## src/rtl/div_cluster_if.sv

```systemverilog
// rtl/div_cluster_if.sv - divide request and tagged result bundle for div_cluster
interface div_cluster_if #(
    parameter int WIDTH       = 32,
    parameter int RS_ID_WIDTH = 5
);
    logic                   input_valid;
    logic                   input_ready;
    logic [RS_ID_WIDTH-1:0] rs_id_in;
    logic [4:0]             result_reg_addr_in;
    logic [WIDTH-1:0]       op1;
    logic [WIDTH-1:0]       op2;
    logic                   is_signed;
    logic                   oe_in;
    logic                   rc_in;
    logic                   output_valid;
    logic                   output_ready;
    logic [RS_ID_WIDTH-1:0] rs_id_out;
    logic [4:0]             result_reg_addr_out;
    logic [WIDTH-1:0]       result;
    logic                   ov_out;
    logic                   oe_out;
    logic                   rc_out;
    logic                   cr_lt;
    logic                   cr_gt;
    logic                   cr_eq;

    modport master (
        output input_valid, rs_id_in, result_reg_addr_in, op1, op2, is_signed, oe_in, rc_in,
        output output_ready,
        input  input_ready, output_valid, rs_id_out, result_reg_addr_out, result,
        input  ov_out, oe_out, rc_out, cr_lt, cr_gt, cr_eq
    );

    modport slave (
        input  input_valid, rs_id_in, result_reg_addr_in, op1, op2, is_signed, oe_in, rc_in,
        input  output_ready,
        output input_ready, output_valid, rs_id_out, result_reg_addr_out, result,
        output ov_out, oe_out, rc_out, cr_lt, cr_gt, cr_eq
    );
endinterface

```

## src/rtl/div_cluster.sv

```systemverilog
// rtl/div_cluster.sv - pool of radix-2 restoring dividers with an out-of-order tagged result port
// Optional DIV_EARLY_OUT_EN: skip iteration when the quotient is trivially zero or the op overflows.
module div_cluster #(
    parameter int WIDTH       = 32,
    parameter int ENGINES     = 2,
    parameter int RS_ID_WIDTH = 5
) (
    input  logic         clk,
    input  logic         rst,
    div_cluster_if.slave bus
);
    localparam int IW = (ENGINES > 1) ? $clog2(ENGINES) : 1;
    localparam int CW = $clog2(WIDTH);
    localparam logic [WIDTH-1:0] MIN_NEG = {1'b1, {(WIDTH-1){1'b0}}};

    typedef enum logic [2:0] {IDLE, PREP, ITER, FIX, DONE} state_t;

    // dvd holds the raw dividend, then |dividend| shifting out while quotient bits shift in
    state_t                 st   [ENGINES];
    logic [WIDTH-1:0]       dvd  [ENGINES];
    logic [WIDTH-1:0]       dvs  [ENGINES];
    logic [WIDTH-1:0]       rem  [ENGINES];
    logic [CW-1:0]          cnt  [ENGINES];
    logic [RS_ID_WIDTH-1:0] tag  [ENGINES];
    logic [4:0]             gpr  [ENGINES];
    logic [2:0]             cr   [ENGINES];
    logic [ENGINES-1:0]     sgn, neg, ov, oe, rc;

    logic [WIDTH:0]         trial [ENGINES];
    logic [WIDTH:0]         diff  [ENGINES];
    logic [WIDTH-1:0]       abs1  [ENGINES];
    logic [WIDTH-1:0]       abs2  [ENGINES];
    logic [WIDTH-1:0]       qfix  [ENGINES];
    logic [ENGINES-1:0]     ov_now;

    logic [ENGINES-1:0]     idle_mask, cand_mask, rot_mask;
    logic [IW-1:0]          free_idx, rr_q, rr_next, sel_q, pick_idx;
    logic [IW:0]            pick_sum;
    logic                   pick_any, out_valid_q, accept, out_fire;

    logic [RS_ID_WIDTH-1:0] o_tag;
    logic [4:0]             o_gpr;
    logic [WIDTH-1:0]       o_res;
    logic [2:0]             o_cr;
    logic                   o_ov, o_oe, o_rc;

    always_comb begin
        for (int i = 0; i < ENGINES; i++) begin
            trial[i]  = {rem[i], dvd[i][WIDTH-1]};
            diff[i]   = trial[i] - {1'b0, dvs[i]};
            abs1[i]   = (sgn[i] && dvd[i][WIDTH-1]) ? -dvd[i] : dvd[i];
            abs2[i]   = (sgn[i] && dvs[i][WIDTH-1]) ? -dvs[i] : dvs[i];
            qfix[i]   = ov[i] ? '0 : (neg[i] ? -dvd[i] : dvd[i]);
            ov_now[i] = (dvs[i] == '0) || (sgn[i] && (dvd[i] == MIN_NEG) && (dvs[i] == '1));
        end
    end

    // The engine currently parked in the output register is never a candidate again.
    always_comb begin
        idle_mask = '0;
        cand_mask = '0;
        free_idx  = '0;
        for (int i = ENGINES - 1; i >= 0; i--) begin
            idle_mask[i] = (st[i] == IDLE);
            cand_mask[i] = (st[i] == DONE) && !(out_valid_q && (sel_q == IW'(i)));
            if (st[i] == IDLE) free_idx = IW'(i);
        end
        out_fire = out_valid_q && bus.output_ready;
        accept   = bus.input_valid && (|idle_mask);
        rr_next  = rr_q;
        if (out_fire) rr_next = (sel_q == IW'(ENGINES - 1)) ? '0 : sel_q + 1'b1;
        rot_mask = ENGINES'({cand_mask, cand_mask} >> rr_next);
        pick_any = 1'b0;
        pick_sum = '0;
        for (int k = ENGINES - 1; k >= 0; k--) begin
            if (rot_mask[k]) begin
                pick_any = 1'b1;
                pick_sum = {1'b0, rr_next} + (IW+1)'(k);
                if (pick_sum >= (IW+1)'(ENGINES)) pick_sum = pick_sum - (IW+1)'(ENGINES);
            end
        end
        pick_idx = pick_sum[IW-1:0];
    end

    always_ff @(posedge clk or posedge rst) begin
        if (rst) begin
            for (int i = 0; i < ENGINES; i++) begin
                st[i]  <= IDLE;
                dvd[i] <= '0;
                dvs[i] <= '0;
                rem[i] <= '0;
                cnt[i] <= '0;
                tag[i] <= '0;
                gpr[i] <= '0;
                cr[i]  <= '0;
            end
            sgn         <= '0;
            neg         <= '0;
            ov          <= '0;
            oe          <= '0;
            rc          <= '0;
            rr_q        <= '0;
            sel_q       <= '0;
            out_valid_q <= 1'b0;
            o_tag       <= '0;
            o_gpr       <= '0;
            o_res       <= '0;
            o_cr        <= '0;
            o_ov        <= 1'b0;
            o_oe        <= 1'b0;
            o_rc        <= 1'b0;
        end else begin
            for (int i = 0; i < ENGINES; i++) begin
                case (st[i])
                    IDLE: if (accept && (free_idx == IW'(i))) begin
                        st[i]  <= PREP;
                        dvd[i] <= bus.op1;
                        dvs[i] <= bus.op2;
                        tag[i] <= bus.rs_id_in;
                        gpr[i] <= bus.result_reg_addr_in;
                        sgn[i] <= bus.is_signed;
                        oe[i]  <= bus.oe_in;
                        rc[i]  <= bus.rc_in;
                    end
                    PREP: begin
                        ov[i]  <= ov_now[i];
                        neg[i] <= sgn[i] && (dvd[i][WIDTH-1] ^ dvs[i][WIDTH-1]);
                        dvd[i] <= abs1[i];
                        dvs[i] <= abs2[i];
                        rem[i] <= '0;
                        cnt[i] <= CW'(WIDTH - 1);
                        st[i]  <= ITER;
`ifdef DIV_EARLY_OUT_EN
                        if (ov_now[i] || (abs1[i] < abs2[i])) begin
                            dvd[i] <= '0;
                            st[i]  <= FIX;
                        end
`endif
                    end
                    ITER: begin
                        dvd[i] <= {dvd[i][WIDTH-2:0], !diff[i][WIDTH]};
                        rem[i] <= diff[i][WIDTH] ? trial[i][WIDTH-1:0] : diff[i][WIDTH-1:0];
                        cnt[i] <= cnt[i] - 1'b1;
                        if (cnt[i] == '0) st[i] <= FIX;
                    end
                    FIX: begin
                        dvd[i] <= qfix[i];
                        cr[i]  <= {qfix[i][WIDTH-1], !qfix[i][WIDTH-1] && (qfix[i] != '0), qfix[i] == '0};
                        st[i]  <= DONE;
                    end
                    DONE: if (out_fire && (sel_q == IW'(i))) st[i] <= IDLE;
                    default: st[i] <= IDLE;
                endcase
            end

            // Output register only reloads when empty or being drained, which locks the selection.
            if (!out_valid_q || bus.output_ready) begin
                rr_q        <= rr_next;
                out_valid_q <= pick_any;
                sel_q       <= pick_idx;
                o_tag       <= pick_any ? tag[pick_idx] : '0;
                o_gpr       <= pick_any ? gpr[pick_idx] : '0;
                o_res       <= pick_any ? dvd[pick_idx] : '0;
                o_cr        <= pick_any ? cr[pick_idx]  : '0;
                o_ov        <= pick_any && ov[pick_idx];
                o_oe        <= pick_any && oe[pick_idx];
                o_rc        <= pick_any && rc[pick_idx];
            end
        end
    end

    assign bus.input_ready         = |idle_mask;
    assign bus.output_valid        = out_valid_q;
    assign bus.rs_id_out           = o_tag;
    assign bus.result_reg_addr_out = o_gpr;
    assign bus.result              = o_res;
    assign bus.ov_out              = o_ov;
    assign bus.oe_out              = o_oe;
    assign bus.rc_out              = o_rc;
    assign bus.cr_lt               = o_cr[2];
    assign bus.cr_gt               = o_cr[1];
    assign bus.cr_eq               = o_cr[0];
endmodule

```

## src/flat_wrapper.sv

```systemverilog
// flat-port wrapper written by rule: the top's interface ports become plain ports
module div_cluster_flat 
#(
    parameter int WIDTH       = 32,
    parameter int ENGINES     = 2,
    parameter int RS_ID_WIDTH = 5
)
  (clk, rst, bus_input_valid, bus_rs_id_in, bus_result_reg_addr_in, bus_op1, bus_op2, bus_is_signed, bus_oe_in, bus_rc_in, bus_output_ready, bus_input_ready, bus_output_valid, bus_rs_id_out, bus_result_reg_addr_out, bus_result, bus_ov_out, bus_oe_out, bus_rc_out, bus_cr_lt, bus_cr_gt, bus_cr_eq);
  div_cluster_if #(.WIDTH(WIDTH), .RS_ID_WIDTH(RS_ID_WIDTH)) bus_i ();
  input  logic clk;
  input  logic rst;
  input wire logic [$bits(bus_i.input_valid)-1:0] bus_input_valid;
  input wire logic [$bits(bus_i.rs_id_in)-1:0] bus_rs_id_in;
  input wire logic [$bits(bus_i.result_reg_addr_in)-1:0] bus_result_reg_addr_in;
  input wire logic [$bits(bus_i.op1)-1:0] bus_op1;
  input wire logic [$bits(bus_i.op2)-1:0] bus_op2;
  input wire logic [$bits(bus_i.is_signed)-1:0] bus_is_signed;
  input wire logic [$bits(bus_i.oe_in)-1:0] bus_oe_in;
  input wire logic [$bits(bus_i.rc_in)-1:0] bus_rc_in;
  input wire logic [$bits(bus_i.output_ready)-1:0] bus_output_ready;
  output wire logic [$bits(bus_i.input_ready)-1:0] bus_input_ready;
  output wire logic [$bits(bus_i.output_valid)-1:0] bus_output_valid;
  output wire logic [$bits(bus_i.rs_id_out)-1:0] bus_rs_id_out;
  output wire logic [$bits(bus_i.result_reg_addr_out)-1:0] bus_result_reg_addr_out;
  output wire logic [$bits(bus_i.result)-1:0] bus_result;
  output wire logic [$bits(bus_i.ov_out)-1:0] bus_ov_out;
  output wire logic [$bits(bus_i.oe_out)-1:0] bus_oe_out;
  output wire logic [$bits(bus_i.rc_out)-1:0] bus_rc_out;
  output wire logic [$bits(bus_i.cr_lt)-1:0] bus_cr_lt;
  output wire logic [$bits(bus_i.cr_gt)-1:0] bus_cr_gt;
  output wire logic [$bits(bus_i.cr_eq)-1:0] bus_cr_eq;
  assign bus_i.input_valid = bus_input_valid;
  assign bus_i.rs_id_in = bus_rs_id_in;
  assign bus_i.result_reg_addr_in = bus_result_reg_addr_in;
  assign bus_i.op1 = bus_op1;
  assign bus_i.op2 = bus_op2;
  assign bus_i.is_signed = bus_is_signed;
  assign bus_i.oe_in = bus_oe_in;
  assign bus_i.rc_in = bus_rc_in;
  assign bus_i.output_ready = bus_output_ready;
  assign bus_input_ready = bus_i.input_ready;
  assign bus_output_valid = bus_i.output_valid;
  assign bus_rs_id_out = bus_i.rs_id_out;
  assign bus_result_reg_addr_out = bus_i.result_reg_addr_out;
  assign bus_result = bus_i.result;
  assign bus_ov_out = bus_i.ov_out;
  assign bus_oe_out = bus_i.oe_out;
  assign bus_rc_out = bus_i.rc_out;
  assign bus_cr_lt = bus_i.cr_lt;
  assign bus_cr_gt = bus_i.cr_gt;
  assign bus_cr_eq = bus_i.cr_eq;
  div_cluster #(.WIDTH(WIDTH), .ENGINES(ENGINES), .RS_ID_WIDTH(RS_ID_WIDTH)) u_core (.clk(clk), .rst(rst), .bus(bus_i));
endmodule
```

## config.mk

```make
export PLATFORM = asap7
export DESIGN_NAME = div_cluster_flat
export DESIGN_NICKNAME = d
export VERILOG_FILES = /design/src/rtl/div_cluster_if.sv /design/src/rtl/div_cluster.sv /design/src/flat_wrapper.sv
export SDC_FILE = /design/constraint.sdc
export NUM_CORES = 1
export LEC_CHECK = 0
export ABC_CLOCK_PERIOD_IN_PS = 1300
export BUFFER_PORTS_ARGS = -buffer_cell BUFx2_ASAP7_75t_R
export CAP_MARGIN = 0
export CORE_UTILIZATION = 65
export CORNER = TC
export DETAILED_ROUTE_END_ITERATION = 6
export MAX_ROUTING_LAYER = M5
export PLACE_DENSITY_LB_ADDON = 0.2
export RECOVER_POWER = 25
export SLEW_MARGIN = 10
export SYNTH_ARGS = -nofsm -noshare
export SYNTH_HDL_FRONTEND = slang
export SYNTH_SLANG_ARGS = --single-unit
```

## constraint.sdc

```tcl
# times in ps, capacitances in fF
create_clock -name clk -period 1300 [get_ports clk]
set_input_delay 0 -clock clk [delete_from_list [all_inputs] [get_ports clk]]
set_output_delay 0 -clock clk [all_outputs]
set_load 1 [all_outputs]
```

## asap7_excerpts/config.mk

```make
# From asap7/config.mk (excerpt)
# A value set with ?= is a default, which the design's own settings replace.
export DONT_USE_CELLS          = *x1p*_ASAP7* *xp*_ASAP7*
export DONT_USE_CELLS          += SDF* ICG*
export IO_PLACER_H             ?= M4
export IO_PLACER_V             ?= M5
export PLACE_DENSITY ?= 0.60
export MIN_ROUTING_LAYER       ?= M2
export MIN_CLK_ROUTING_LAYER   ?= M4
export MAX_ROUTING_LAYER       ?= M7
```

## asap7_excerpts/tech.lef

```lef
# From asap7/lef/asap7_tech_1x_201209.lef (excerpt)
LAYER M2
  TYPE ROUTING ;
  DIRECTION HORIZONTAL ;
  WIDTH 0.018 ;
  PITCH 0.045 0.036 ;
END M2
LAYER M3
  TYPE ROUTING ;
  DIRECTION VERTICAL ;
  PITCH 0.036 ;
  WIDTH 0.018 ;
END M3
LAYER M4
  TYPE ROUTING ;
  DIRECTION HORIZONTAL ;
  PITCH 0.048 ;
  WIDTH 0.024 ;
END M4
LAYER M5
  TYPE ROUTING ;
  DIRECTION VERTICAL ;
  PITCH 0.048 ;
  WIDTH 0.024 ;
END M5
LAYER M6
  TYPE ROUTING ;
  DIRECTION HORIZONTAL ;
  PITCH 0.064 ;
  WIDTH 0.032 ;
END M6
LAYER M7
  TYPE ROUTING ;
  DIRECTION VERTICAL ;
  PITCH 0.064 ;
  WIDTH 0.032 ;
  TYPE ROUTING ;
  DIRECTION VERTICAL ;
END M7
# From asap7/lef/asap7sc7p5t_28_R_1x_220121a.lef (excerpt)
SITE asap7sc7p5t
  CLASS CORE ;
  SIZE 0.054 BY 0.270 ;
END asap7sc7p5t
```

## asap7_excerpts/setRC.tcl

```tcl
# From asap7/setRC.tcl (excerpt)
# Resistance in kohm and capacitance in fF, per um of wire. Final timing uses extracted values instead.
set_layer_rc -layer M2 -resistance 4.62311E-02 -capacitance 1.84542E-01
set_layer_rc -layer M3 -resistance 3.63251E-02 -capacitance 1.53955E-01
set_layer_rc -layer M4 -resistance 2.03083E-02 -capacitance 1.89434E-01
set_layer_rc -layer M5 -resistance 1.93005E-02 -capacitance 1.71593E-01
set_layer_rc -layer M6 -resistance 1.18619E-02 -capacitance 1.76146E-01
set_layer_rc -layer M7 -resistance 1.25311E-02 -capacitance 1.47030E-01
set_wire_rc -signal -resistance 3.23151E-02 -capacitance 1.73323E-01
set_wire_rc -clock -resistance 5.13971E-02 -capacitance 1.44549E-01
```

## asap7_excerpts/cells.lib

```liberty
/* Excerpt of the cell library that the flow read, with its values unchanged. Cells: for some kinds
   of gate, the type with the most total area after synthesis (run 1). It also covers part of the
   worst setup path after layout (run 1). Some of that path's arcs have their delay table, with only
   the index points near the path's slews and loads. Of an arc's conditions, only those that set its
   delay on the path are kept. The other tables are samples, cut to their first index points. Units
   and nominal conditions, the same in each file, are given once. Other cells, attributes and tables
   are omitted. */
/* asap7/lib/NLDM/asap7sc7p5t_AO_RVT_TT_nldm_211120.lib.gz */
library (asap7sc7p5t_AO_RVT_TT_nldm_211120) {
  delay_model : table_lookup;
  capacitive_load_unit (1,ff);
  leakage_power_unit : "1pW";
  time_unit : "1ps";
  voltage_unit : "1V";
  nom_temperature : 25;
  nom_voltage : 0.7;
  operating_conditions (PVT_0P7V_25C) {
    process : 1;
    temperature : 25;
    voltage : 0.7;
  }
  lu_table_template (delay_template_7x7_x1) {
    variable_1 : input_net_transition;
    variable_2 : total_output_net_capacitance;
  }
  cell (AO21x1_ASAP7_75t_R) {
    area : 0.08748;
    leakage_power () {
      value : 121.333;
    }
    pin (Y) {
      direction : output;
      function : "(A1 * A2) + (B)";
      timing () {
        related_pin : "A1";
        timing_sense : positive_unate;
        timing_type : combinational;
        cell_fall (delay_template_7x7_x1) {
          index_1 ("10, 20");
          index_2 ("2.88, 5.76, 11.52");
          values ( \
            "29.479, 39.152, 57.9507", \
            "32.7291, 42.4191, 61.2048" \
          );
        }
      }
    }
    pin (A1) {
      direction : input;
      capacitance : 0.556025;
    }
    pin (A2) {
      direction : input;
      capacitance : 0.57002;
    }
    pin (B) {
      direction : input;
      capacitance : 0.570737;
    }
  }
}
/* asap7/lib/NLDM/asap7sc7p5t_INVBUF_RVT_TT_nldm_220122.lib.gz */
library (asap7sc7p5t_INVBUF_RVT_TT_nldm_211120) {
  lu_table_template (delay_template_7x7_x1) {
    variable_1 : input_net_transition;
    variable_2 : total_output_net_capacitance;
  }
  cell (INVx1_ASAP7_75t_R) {
    area : 0.04374;
    pin (Y) {
      direction : output;
      function : "!A";
      timing () {
        related_pin : "A";
        timing_sense : negative_unate;
        timing_type : combinational;
        cell_fall (delay_template_7x7_x1) {
          index_1 ("40, 80");
          index_2 ("0.72, 1.44");
          values ( \
            "13.269, 17.8226", \
            "17.3575, 23.7179" \
          );
        }
      }
    }
    pin (A) {
      direction : input;
      capacitance : 0.619928;
    }
  }
}
/* asap7/lib/NLDM/asap7sc7p5t_SEQ_RVT_TT_nldm_220123.lib */
library (asap7sc7p5t_SEQ_RVT_TT_nldm_220123) {
  lu_table_template (delay_template_7x7) {
    variable_1 : input_net_transition;
    variable_2 : total_output_net_capacitance;
  }
  power_lut_template (passive_power_template_7x1) {
    variable_1 : input_transition_time;
  }
  cell (DFFASRHQNx1_ASAP7_75t_R) {
    area : 0.37908;
    leakage_power () {
      value : 288.555;
    }
    pin (QN) {
      direction : output;
      function : "IQN";
      timing () {
        related_pin : "CLK";
        timing_sense : non_unate;
        timing_type : rising_edge;
        cell_fall (delay_template_7x7) {
          index_1 ("10, 20");
          index_2 ("1.44, 2.88, 5.76");
          values ( \
            "59.8579, 68.9454, 82.3745", \
            "63.2169, 72.3062, 85.7377" \
          );
        }
      }
    }
    pin (CLK) {
      direction : input;
      capacitance : 0.462899;
      internal_power () {
        when : "(!D * !RESETN * !SETN * !QN)";
        rise_power (passive_power_template_7x1) {
          index_1 ("5, 10, 20");
          values ( \
            "0.267014, 0.264108, 0.259228" \
          );
        }
      }
    }
    pin (D) {
      direction : input;
      capacitance : 0.561679;
    }
    pin (RESETN) {
      direction : input;
      capacitance : 0.73979;
    }
    pin (SETN) {
      direction : input;
      capacitance : 1.07945;
    }
    ff (IQN,IQNN) {
      clear : "!SETN";
      clocked_on : "CLK";
      next_state : "!D";
      preset : "!RESETN";
    }
  }
}
/* asap7/lib/NLDM/asap7sc7p5t_SIMPLE_RVT_TT_nldm_211120.lib.gz */
library (asap7sc7p5t_SIMPLE_RVT_TT_nldm_211120) {
  lu_table_template (delay_template_7x7_x1) {
    variable_1 : input_net_transition;
    variable_2 : total_output_net_capacitance;
  }
  cell (AND2x2_ASAP7_75t_R) {
    area : 0.08748;
    leakage_power () {
      value : 149.786;
    }
    pin (Y) {
      direction : output;
      function : "(A * B)";
      timing () {
        related_pin : "A";
        timing_sense : positive_unate;
        timing_type : combinational;
        cell_rise (delay_template_7x7_x1) {
          index_1 ("20, 40, 80");
          index_2 ("11.52, 23.04, 46.08");
          values ( \
            "44.8158, 67.7661, 113.436", \
            "48.8393, 71.7961, 117.465", \
            "54.6231, 77.6868, 123.309" \
          );
        }
      }
    }
    pin (A) {
      direction : input;
      capacitance : 0.483326;
    }
    pin (B) {
      direction : input;
      capacitance : 0.526322;
    }
  }
  cell (MAJx2_ASAP7_75t_R) {
    area : 0.13122;
    pin (Y) {
      direction : output;
      function : "(A * B) + (A * C) + (B * C)";
      timing () {
        related_pin : "C";
        timing_sense : positive_unate;
        timing_type : combinational;
        when : "(!A * B)";
        cell_fall (delay_template_7x7_x1) {
          index_1 ("5, 10, 20, 40");
          index_2 ("1.44, 2.88");
          values ( \
            "27.1026, 30.654", \
            "28.7274, 32.2831", \
            "31.6061, 35.1627", \
            "36.8218, 40.3671" \
          );
        }
      }
    }
    pin (A) {
      direction : input;
      capacitance : 0.597618;
    }
    pin (B) {
      direction : input;
      capacitance : 1.12771;
    }
    pin (C) {
      direction : input;
      capacitance : 0.95901;
    }
  }
  cell (NAND3x1_ASAP7_75t_R) {
    area : 0.16038;
    pin (Y) {
      direction : output;
      function : "(!A) + (!B) + (!C)";
      timing () {
        related_pin : "B";
        timing_sense : negative_unate;
        timing_type : combinational;
        cell_rise (delay_template_7x7_x1) {
          index_1 ("20, 40");
          index_2 ("1.44, 2.88, 5.76");
          values ( \
            "20.597, 26.4551, 37.9972", \
            "27.4735, 33.9196, 45.5237" \
          );
        }
      }
    }
    pin (A) {
      direction : input;
      capacitance : 1.29358;
    }
    pin (B) {
      direction : input;
      capacitance : 1.26033;
    }
    pin (C) {
      direction : input;
      capacitance : 1.208;
    }
  }
  cell (XNOR2x2_ASAP7_75t_R) {
    area : 0.16038;
    leakage_power () {
      value : 236.537;
    }
    pin (Y) {
      direction : output;
      function : "(A * B) + (!A * !B)";
      timing () {
        related_pin : "B";
        timing_sense : negative_unate;
        timing_type : combinational;
        when : "!A";
        cell_fall (delay_template_7x7_x1) {
          index_1 ("10, 20");
          index_2 ("1.44, 2.88, 5.76");
          values ( \
            "35.6131, 39.2336, 45.1802", \
            "38.2382, 41.883, 47.8217" \
          );
        }
      }
    }
    pin (A) {
      direction : input;
      capacitance : 0.972655;
    }
    pin (B) {
      direction : input;
      capacitance : 0.940348;
    }
  }
}
```

# Cells and area after synthesis (run 1), for the excerpt's cell types
# synth_cells_by_type
cell_type,count,area_um2
DFFASRHQNx1,295,111.829
XNOR2x2,163,26.142
AO21x1,234,20.470
AND2x2,157,13.734
INVx1,305,13.341
MAJx2,39,5.118
NAND3x1,28,4.491
types not in the excerpt (42),1377,150.990
all cells,2598,346.115

# Slew, load and delay along the final worst setup path (run 1)
# With extracted wires. A load is pins plus wire; the timer also models wire resistance, so a delay can differ from the table's value at that load.
# layout_launch
path_type,reg2reg
launch_clk_at_ps,91.3
# layout_path_arcs
cell_type,pins,edges,wire_delay_in_ps,input_transition_ps,load_fF,arc_delay_ps,out_arrival_ps
DFFASRHQNx1,CLK to QN,rise to fall,0.0,15.4,5.75,83.9,175.3
INVx1,A to Y,fall to rise,0.3,57.5,2.77,32.1,207.7
NAND2x1,A to Y,rise to fall,0.2,38.1,1.54,16.3,224.2
FAx1,CI to CON,fall to rise,0.1,26.8,1.67,33.0,257.3
INVx1,A to Y,rise to fall,0.1,59.7,1.14,18.4,275.8
MAJx2,C to Y,fall to fall,0.1,20.8,1.02,30.8,306.7
MAJx2,C to Y,fall to fall,0.1,13.1,2.38,31.9,338.6
AO21x1,A1 to Y,fall to fall,0.2,17.5,3.84,34.9,373.8
NAND3x1,B to Y,fall to rise,0.4,31.5,2.59,29.4,403.6
AO21x1,A1 to Y,rise to rise,0.2,35.6,0.66,22.2,426.1
AO21x1,A1 to Y,rise to rise,0.0,11.2,7.39,44.8,471.0
AND2x2,A to Y,rise to rise,0.8,71.5,41.47,106.7,578.5
AND3x1,A to Y,rise to rise,10.9,204.2,0.99,51.9,641.3
XNOR2x2,B to Y,rise to fall,0.1,18.8,0.47,35.5,676.8
AO22x1,B1 to Y,fall to fall,0.0,9.0,0.74,26.0,702.8
# layout_path_end
arrival_time_ps,702.9
required_ps,1386.7
setup_slack_ps,683.8

==> results of run 1 <==
-- metal layers --
metal,global-route usage,part of all wire,up-vias
M2,0.382,0.30,15600
M3,0.369,0.52,2800
M7,-,0,-
M4,0.0349,0.14,234
M6,-,0,0
M5,0.0375,0.036,0
M1,-,-,10200
-- worst paths after layout --
check,startpoint,endpoint,depth (start not counted)
worst min register to register,u_core.cr[0],u_core.cr[0],1
max in group asynchronous,rst,u_core.rem[16],9
worst max register to register,u_core.dvs[0],u_core.rem[27],14
min in group asynchronous,rst,u_core.rem[37],7
worst min-delay path,bus_op2[0],u_core.dvs[0],6
worst max-delay path,u_core.dvs[0],u_core.rem[27],14
-- stage by stage --
step,setup WS (ps),instance area [um^2]
3_3_place_gp,706,359
4_1_cts,690,392
2_1_floorplan,483,359
6_report,684,393
3_5_place_dp,694,359
5_1_grt,663,393
-- cells in the mapped netlist, types with 79 or more instances --
library cell,instances
AO221x1,79
AO21x1,234
OR3x1,93
AND2x2,157
XNOR2x2,163
BUFx2,179
OA21x2,125
INVx1,305
DFFASRHQNx1,295
NAND2x1,108
AND3x1,131
OAI21x1,83
-- state kept, by name, summed over array words and instances, names as in the netlist --
signal	flops
u_core.sgn	2
u_core.dvs	64
u_core.bus.output_valid	1
u_core.oe	2
u_core.bus.oe_out	1
u_core.bus.result	32
u_core.bus.result_reg_addr_out	5
u_core.o_cr	3
u_core.rr_q	1
u_core.gpr	10
u_core.tag	10
u_core.cr	6
u_core.st	6
u_core.neg	2
u_core.bus.rs_id_out	5
u_core.bus.rc_out	1
u_core.bus.ov_out	1
u_core.dvd	64
u_core.cnt	10
u_core.sel_q	1
u_core.ov	2
u_core.rc	2
u_core.rem	64
-- kinds of logic after synthesis --
kind of cell | share of synthesized area
other | 0.000126
adders and majority gates | 0.0160
AOI/OAI and AO/OA | 0.293
DFF | 0.323
and+or+nand+nor | 0.190
xor gates and xnor gates | 0.0905
buffers and inverters | 0.0865
-- report_power, final --
part / leakage, nW / internal [mW] / switching (mW)
Sequential: 49.6 / 0.406 / 0.221
Combinational: 233 / 0.621 / 0.575
Clock: 11.5 / 0.114 / 0.105
Total: 294 / 1.14 / 0.901
-- critical path, stage by stage, from the launching register on --
cell	delay (ps)
DFFASRHQNx1	84
INVx1	32
NAND2x1	16
FAx1	33
INVx1	18
MAJx2	31
MAJx2	32
AO21x1	35
NAND3x1	29
AO21x1	22
AO21x1	45
AND2x2	107
AND3x1	52
XNOR2x2	35
AO22x1	26
-- area by class of cell --
| type | count | area [um^2] |
|---|---|---|
| timing repair buffer | 506 | 37.6 |
| clock inverter | 7 | 0.933 |
| multi-input combinational | 1784 | 204 |
| tap | 170 | 4.96 |
| fill | 2518 | 135 |
| clock buffer | 26 | 6.87 |
| tie | 295 | 12.9 |
| inverter | 305 | 13.3 |
| sequential | 295 | 112 |
==> run_results.csv, run 1 <==
group,metric,value,unit
outcome,status,"finished with violations",
outcome,violations,"capacitance limit, slew limit",
finish,post-route-util,0.744,
finish,final_cells,3388,
hold_path,min_path_type,"in -> reg",
synth,synth.area.top_cells,"DFFASRHQNx1, XNOR2x2, AO21x1, AND2x2, INVx1",
die,ios,131,
power_and_ir_drop,power.leakage,294,nW
clock_network,clkSlewWorstSetupHoldPaths,16,ps
routing,ant_nets,0,
finish,layout-drive-gt1-share,0.383,
place,hpwl,6040,um
timing,finalCritPeriodShare,0.474,
global_routing,grt_pass1_vias,25600,
timing,hold_viol,0,
timing,slew_headroom,-0.767,
die,dieArea,629,um^2
synth,synthCells,2598,
routing,routed_via_density,8.53,
finish,mostFrequentLayoutCells,"BUFx2, INVx1, DFFASRHQNx1, TIEHIx1, AO21x1",
global_routing,track_usage,0.221,
routing,drt_iter0_markers,999,
timing,period_needed,616,ps
clock_network,htree_levels,1,
critical_path,critPathKind,"reg -> reg",
finish,layout_commonest_cell,"BUFx2",
routing,drc,0,
synth,synth_area,346,um^2
power_and_ir_drop,finalPower,2.04,mW
timing,setup_tns,0,ps
critical_path,crit_arrival,703,ps
global_routing,grt_max_degree,114,
die,die_w,25.1,um
timing,fmax,1620,MHz
power_and_ir_drop,ir_drop,2170,uV
die,core_area,528,um^2
global_routing,overflow,0,
routing,vias,28900,
synth,synth_cell_types,49,
die,die_h,25.1,um
synth,synth_top_area_cell,"DFFASRHQNx1",
global_routing,grt_pass1_wl,13700,um
clock_network,clockBufferDepth,3,
finish,num_antenna_cells,0,
finish,final_nets,3289,
routing,dr.pass1.iters,7,
place,dp.cells,2997,
critical_path,r2r_setup_slack,684,ps
clock_network,cts_tree,"built",
routing,routedWlPerCell,2.66,um
finish,syn_to_final_growth,13.5,%
synth,yosys_warnings,1,
critical_path,endpoint_kind,"register",
clock_network,holdBufCountCts,356,
critical_path,cp.required,1387,ps
place,io_buffers,130,
critical_path,crit_fanout,41,
timing,worstMarginPinSlew,565,ps
clock_network,cts_made_buffers,19,
die,start_util,0.656,
synth,netlist.area_leader.share,0.323,
clock_network,clock-sinks,295,
synth,ys_seq_area_frac,0.323,
power_and_ir_drop,powerDensity,5200,mW/mm^2
timing,hold_ws,2.89,ps
critical_path,crit_path_start_kind,"register",
timing,report.final.slew_viol_count,185,
routing,wl_m2,2710,um
synth,syn-mean-instance-area,0.133,um^2
die,row_count,85,
synth,synth-main-ff-cell,"DFFASRHQNx1",
job,max-cap-violations,1,
synth,synth_seq_cells,295,
timing,skew,10.8,ps
timing,finalSetupViolCount,0,
place,gp_congestion,0.680,
clock_network,cts_setup_buffers,0,
routing,wl,9010,um
timing,rsz0062_at_grt,"false",
synth,async_flop_share,1.00,
clock_network,clkLatencyLatePin,95,ps
routing,routed-wl-m4,1270,um
clock_network,cts_root_buf,"BUFx8",
routing,wl_m3,4710,um
Note: power is estimated with default switching activity, not from simulation.
==> run 2: changes to the inputs <==
--- a/config.mk
+++ b/config.mk
@@ -5,10 +5,10 @@
 export SDC_FILE = /design/constraint.sdc
 export NUM_CORES = 1
 export LEC_CHECK = 0
-export ABC_CLOCK_PERIOD_IN_PS = 1300
+export ABC_CLOCK_PERIOD_IN_PS = 495
 export BUFFER_PORTS_ARGS = -buffer_cell BUFx2_ASAP7_75t_R
 export CAP_MARGIN = 0
-export CORE_UTILIZATION = 65
+export CORE_UTILIZATION = 57
 export CORNER = TC
 export DETAILED_ROUTE_END_ITERATION = 6
 export MAX_ROUTING_LAYER = M5
==> constraint.sdc (replaced) <==
# times in ps, capacitances in fF
create_clock -name clk -period 495 [get_ports clk]
set_input_delay 0 -clock clk [delete_from_list [all_inputs] [get_ports clk]]
set_output_delay 0 -clock clk [all_outputs]
set_load 1 [all_outputs]
==> run 2 against run 1 <==
The flow finishes with violations (slew limit). Critical path depth shrank 2. Sequential share of layout area is 0.94 points lower. Clock power rose to 2.6 times the previous value. Largest cell class unchanged. First-iteration DRC count rose by 4.4%.
==> run_results.csv, run 2 (synthesis gave the netlist of run 1 again) <==
group,metric,value,unit
outcome,violations,"slew limit",
finish,layout-drive-gt1-share,0.411,
finish,reg_top3,"u_core.dvd: 64 flops, u_core.dvs: 64 flops, u_core.rem: 64 flops",
critical_path,crit_fanout,8,
die,die_h,26.6,um
critical_path,cp.required,559,ps
routing,wl,9530,um
routing,dr.pass1.iters,4,
outcome,status,"finished with violations",
timing,fmax,2050,MHz
power_and_ir_drop,power_switching,2.43,mW
routing,drc,0,
routing,drt_iter0_markers,1043,
power_and_ir_drop,power.leakage,314,nW
finish,final_nets,3441,
timing,fin_ws,7.08,ps
global_routing,grt_pass1_wl,14300,um
finish,regArea,112,um^2
critical_path,timing.rr.start,"u_core.dvs[33]",
power_and_ir_drop,power_frac_seq,0.253,
die,ios,131,
global_routing,track_usage,0.203,
routing,ant_nets,0,
timing,slew_headroom,-0.570,
die,core_area,597,um^2
finish,layout_commonest_cell,"BUFx2",
timing,hold_viol,0,
clock_network,clockBufferDepth,3,
place,hpwl,6580,um
die,start_util,0.580,
clock_network,cts_tree,"built",
finish,mostFrequentLayoutCells,"BUFx2, INVx1, DFFASRHQNx1, TIEHIx1, AO21x1",
power_and_ir_drop,finalPower,5.60,mW
timing,skew,11.8,ps
routing,routed_via_density,8.41,
finish,syn_to_final_growth,17.3,%
routing,routedWlPerCell,2.69,um
global_routing,overflow,0,
finish,num_antenna_cells,0,
place,gp_congestion,0.699,
place,post-place-ws,6.48,ps
global_routing,grt_pass1_vias,26300,
critical_path,crit_path_start_kind,"register",
finish,multi_input_area,204,um^2
timing,hold_ws,1.90,ps
power_and_ir_drop,pwr-share-clk,0.100,
power_and_ir_drop,p_int,3.17,mW
critical_path,cp-startpoint,"u_core.dvs[33]",
clock_network,cts_root_buf,"BUFx8",
timing,period_needed,488,ps
die,dieArea,710,um^2
power_and_ir_drop,power_frac_comb,0.647,
power_and_ir_drop,switching_share,0.434,
hold_path,holdCritStartpoint,"bus_input_valid",
job,max-cap-violations,0,
timing,worstMarginPinSlew,503,ps
power_and_ir_drop,powerDensity,13800,mW/mm^2
power_and_ir_drop,ir_drop,6020,uV
clock_network,clock-sinks,295,
timing,finalCritPeriodShare,0.986,
critical_path,critPathKind,"reg -> reg",
clock_network,htree_levels,1,
place,io_buffers,130,
finish,n_fill_cell,2936,
die,die_w,26.6,um
global_routing,grt_max_degree,97,
routing,vias,29800,
timing,finalSetupViolCount,0,
clock_network,cts_made_buffers,19,
critical_path,endpoint_kind,"register",
timing,report.final.slew_viol_count,170,
hold_path,min_path_type,"in -> reg",
die,row_count,90,
critical_path,crit_arrival,552,ps
clock_network,clkSlewWorstSetupHoldPaths,20,ps
clock_network,clkLatencyLatePin,94,ps
==> run 2: cell count changes in the layout (fill, tap and decap cells not counted), sizes merged <==
cell,delta
BUF,+151
CKINVDC,-1
==> run 2: worst paths after layout <==
kind	end	slack, ps	cells past startpoint
setup / recovery	u_core.dvs[60]	7	12
hold / removal	u_core.dvs[63]	2	6
setup reg to reg	u_core.dvs[60]	7	12
hold reg to reg	u_core.cr[5]	57	1
max in group asynchronous	u_core.rem[18]	228	7
min in group asynchronous	u_core.dvs[59]	67	7
==> run 2: critical path: stages (launching register included) <==
cell and delay [ps]:
DFFASRHQNx1 68, BUFx3 32, AND5x2 44, AND4x2 42, AND4x2 44, AND3x4 32, AND5x2 46, AND2x4 24
AND3x4 29, AOI21x1 10, OR3x1 31, OA211x2 39, AOI21x1 15
==> run 2: power by group through the flow <==
| stage | registers [mW] | logic, mW | clock network [mW] |
|---|---|---|---|
| 5_1_grt | 1.43 | 3.75 | 0.582 |
| 4_1_cts | 1.41 | 3.53 | 0.563 |
| 3_5_place_dp | 1.42 | 3.34 | 0 |
| 3_3_place_gp | 1.41 | 3.30 | 0 |
| 2_1_floorplan | 1.29 | 3.00 | 0 |
| 6_report | 1.41 | 3.62 | 0.561 |
==> run 2: cell type report <==
type                    count  area share
clock buffers              25      0.0167
clock inverters             6     0.00140
inverters                 305      0.0329
multi-input cells        1784       0.504
flip-flops and latches    295       0.275
well taps                 180      0.0129
tie cells                 295      0.0318
repair buffers            658       0.125
==> run 2: what timing repair did <==
action / CTS / global route
endpoints found under the hold margin: 258 / 5
setup buffers: 0 / 18
endpoints found under the setup margin: 0 / 34
hold buffers: 363 / 1
==> run 2: per-layer routing <==
layer / global-route usage / wire, um / vias up
M5: 0.0405 / 399 / 0
M7: - / 0 / -
M4: 0.0311 / 1320 / 258
M1: - / - / 10500
M2: 0.349 / 2910 / 16300
M3: 0.338 / 4900 / 2769
M6: - / 0 / 0
==> run 2: metrics by stage <==
step	util	setup TNS (ps)	cells	cell area [um^2]
2_1_floorplan	-	0	2892	359
3_3_place_gp	0.620	0	3132	370
3_5_place_dp	0.620	0	3132	370
4_1_cts	0.677	0	3526	404
5_1_grt	0.680	-3.32	3548	406
6_report	0.680	0	3548	406
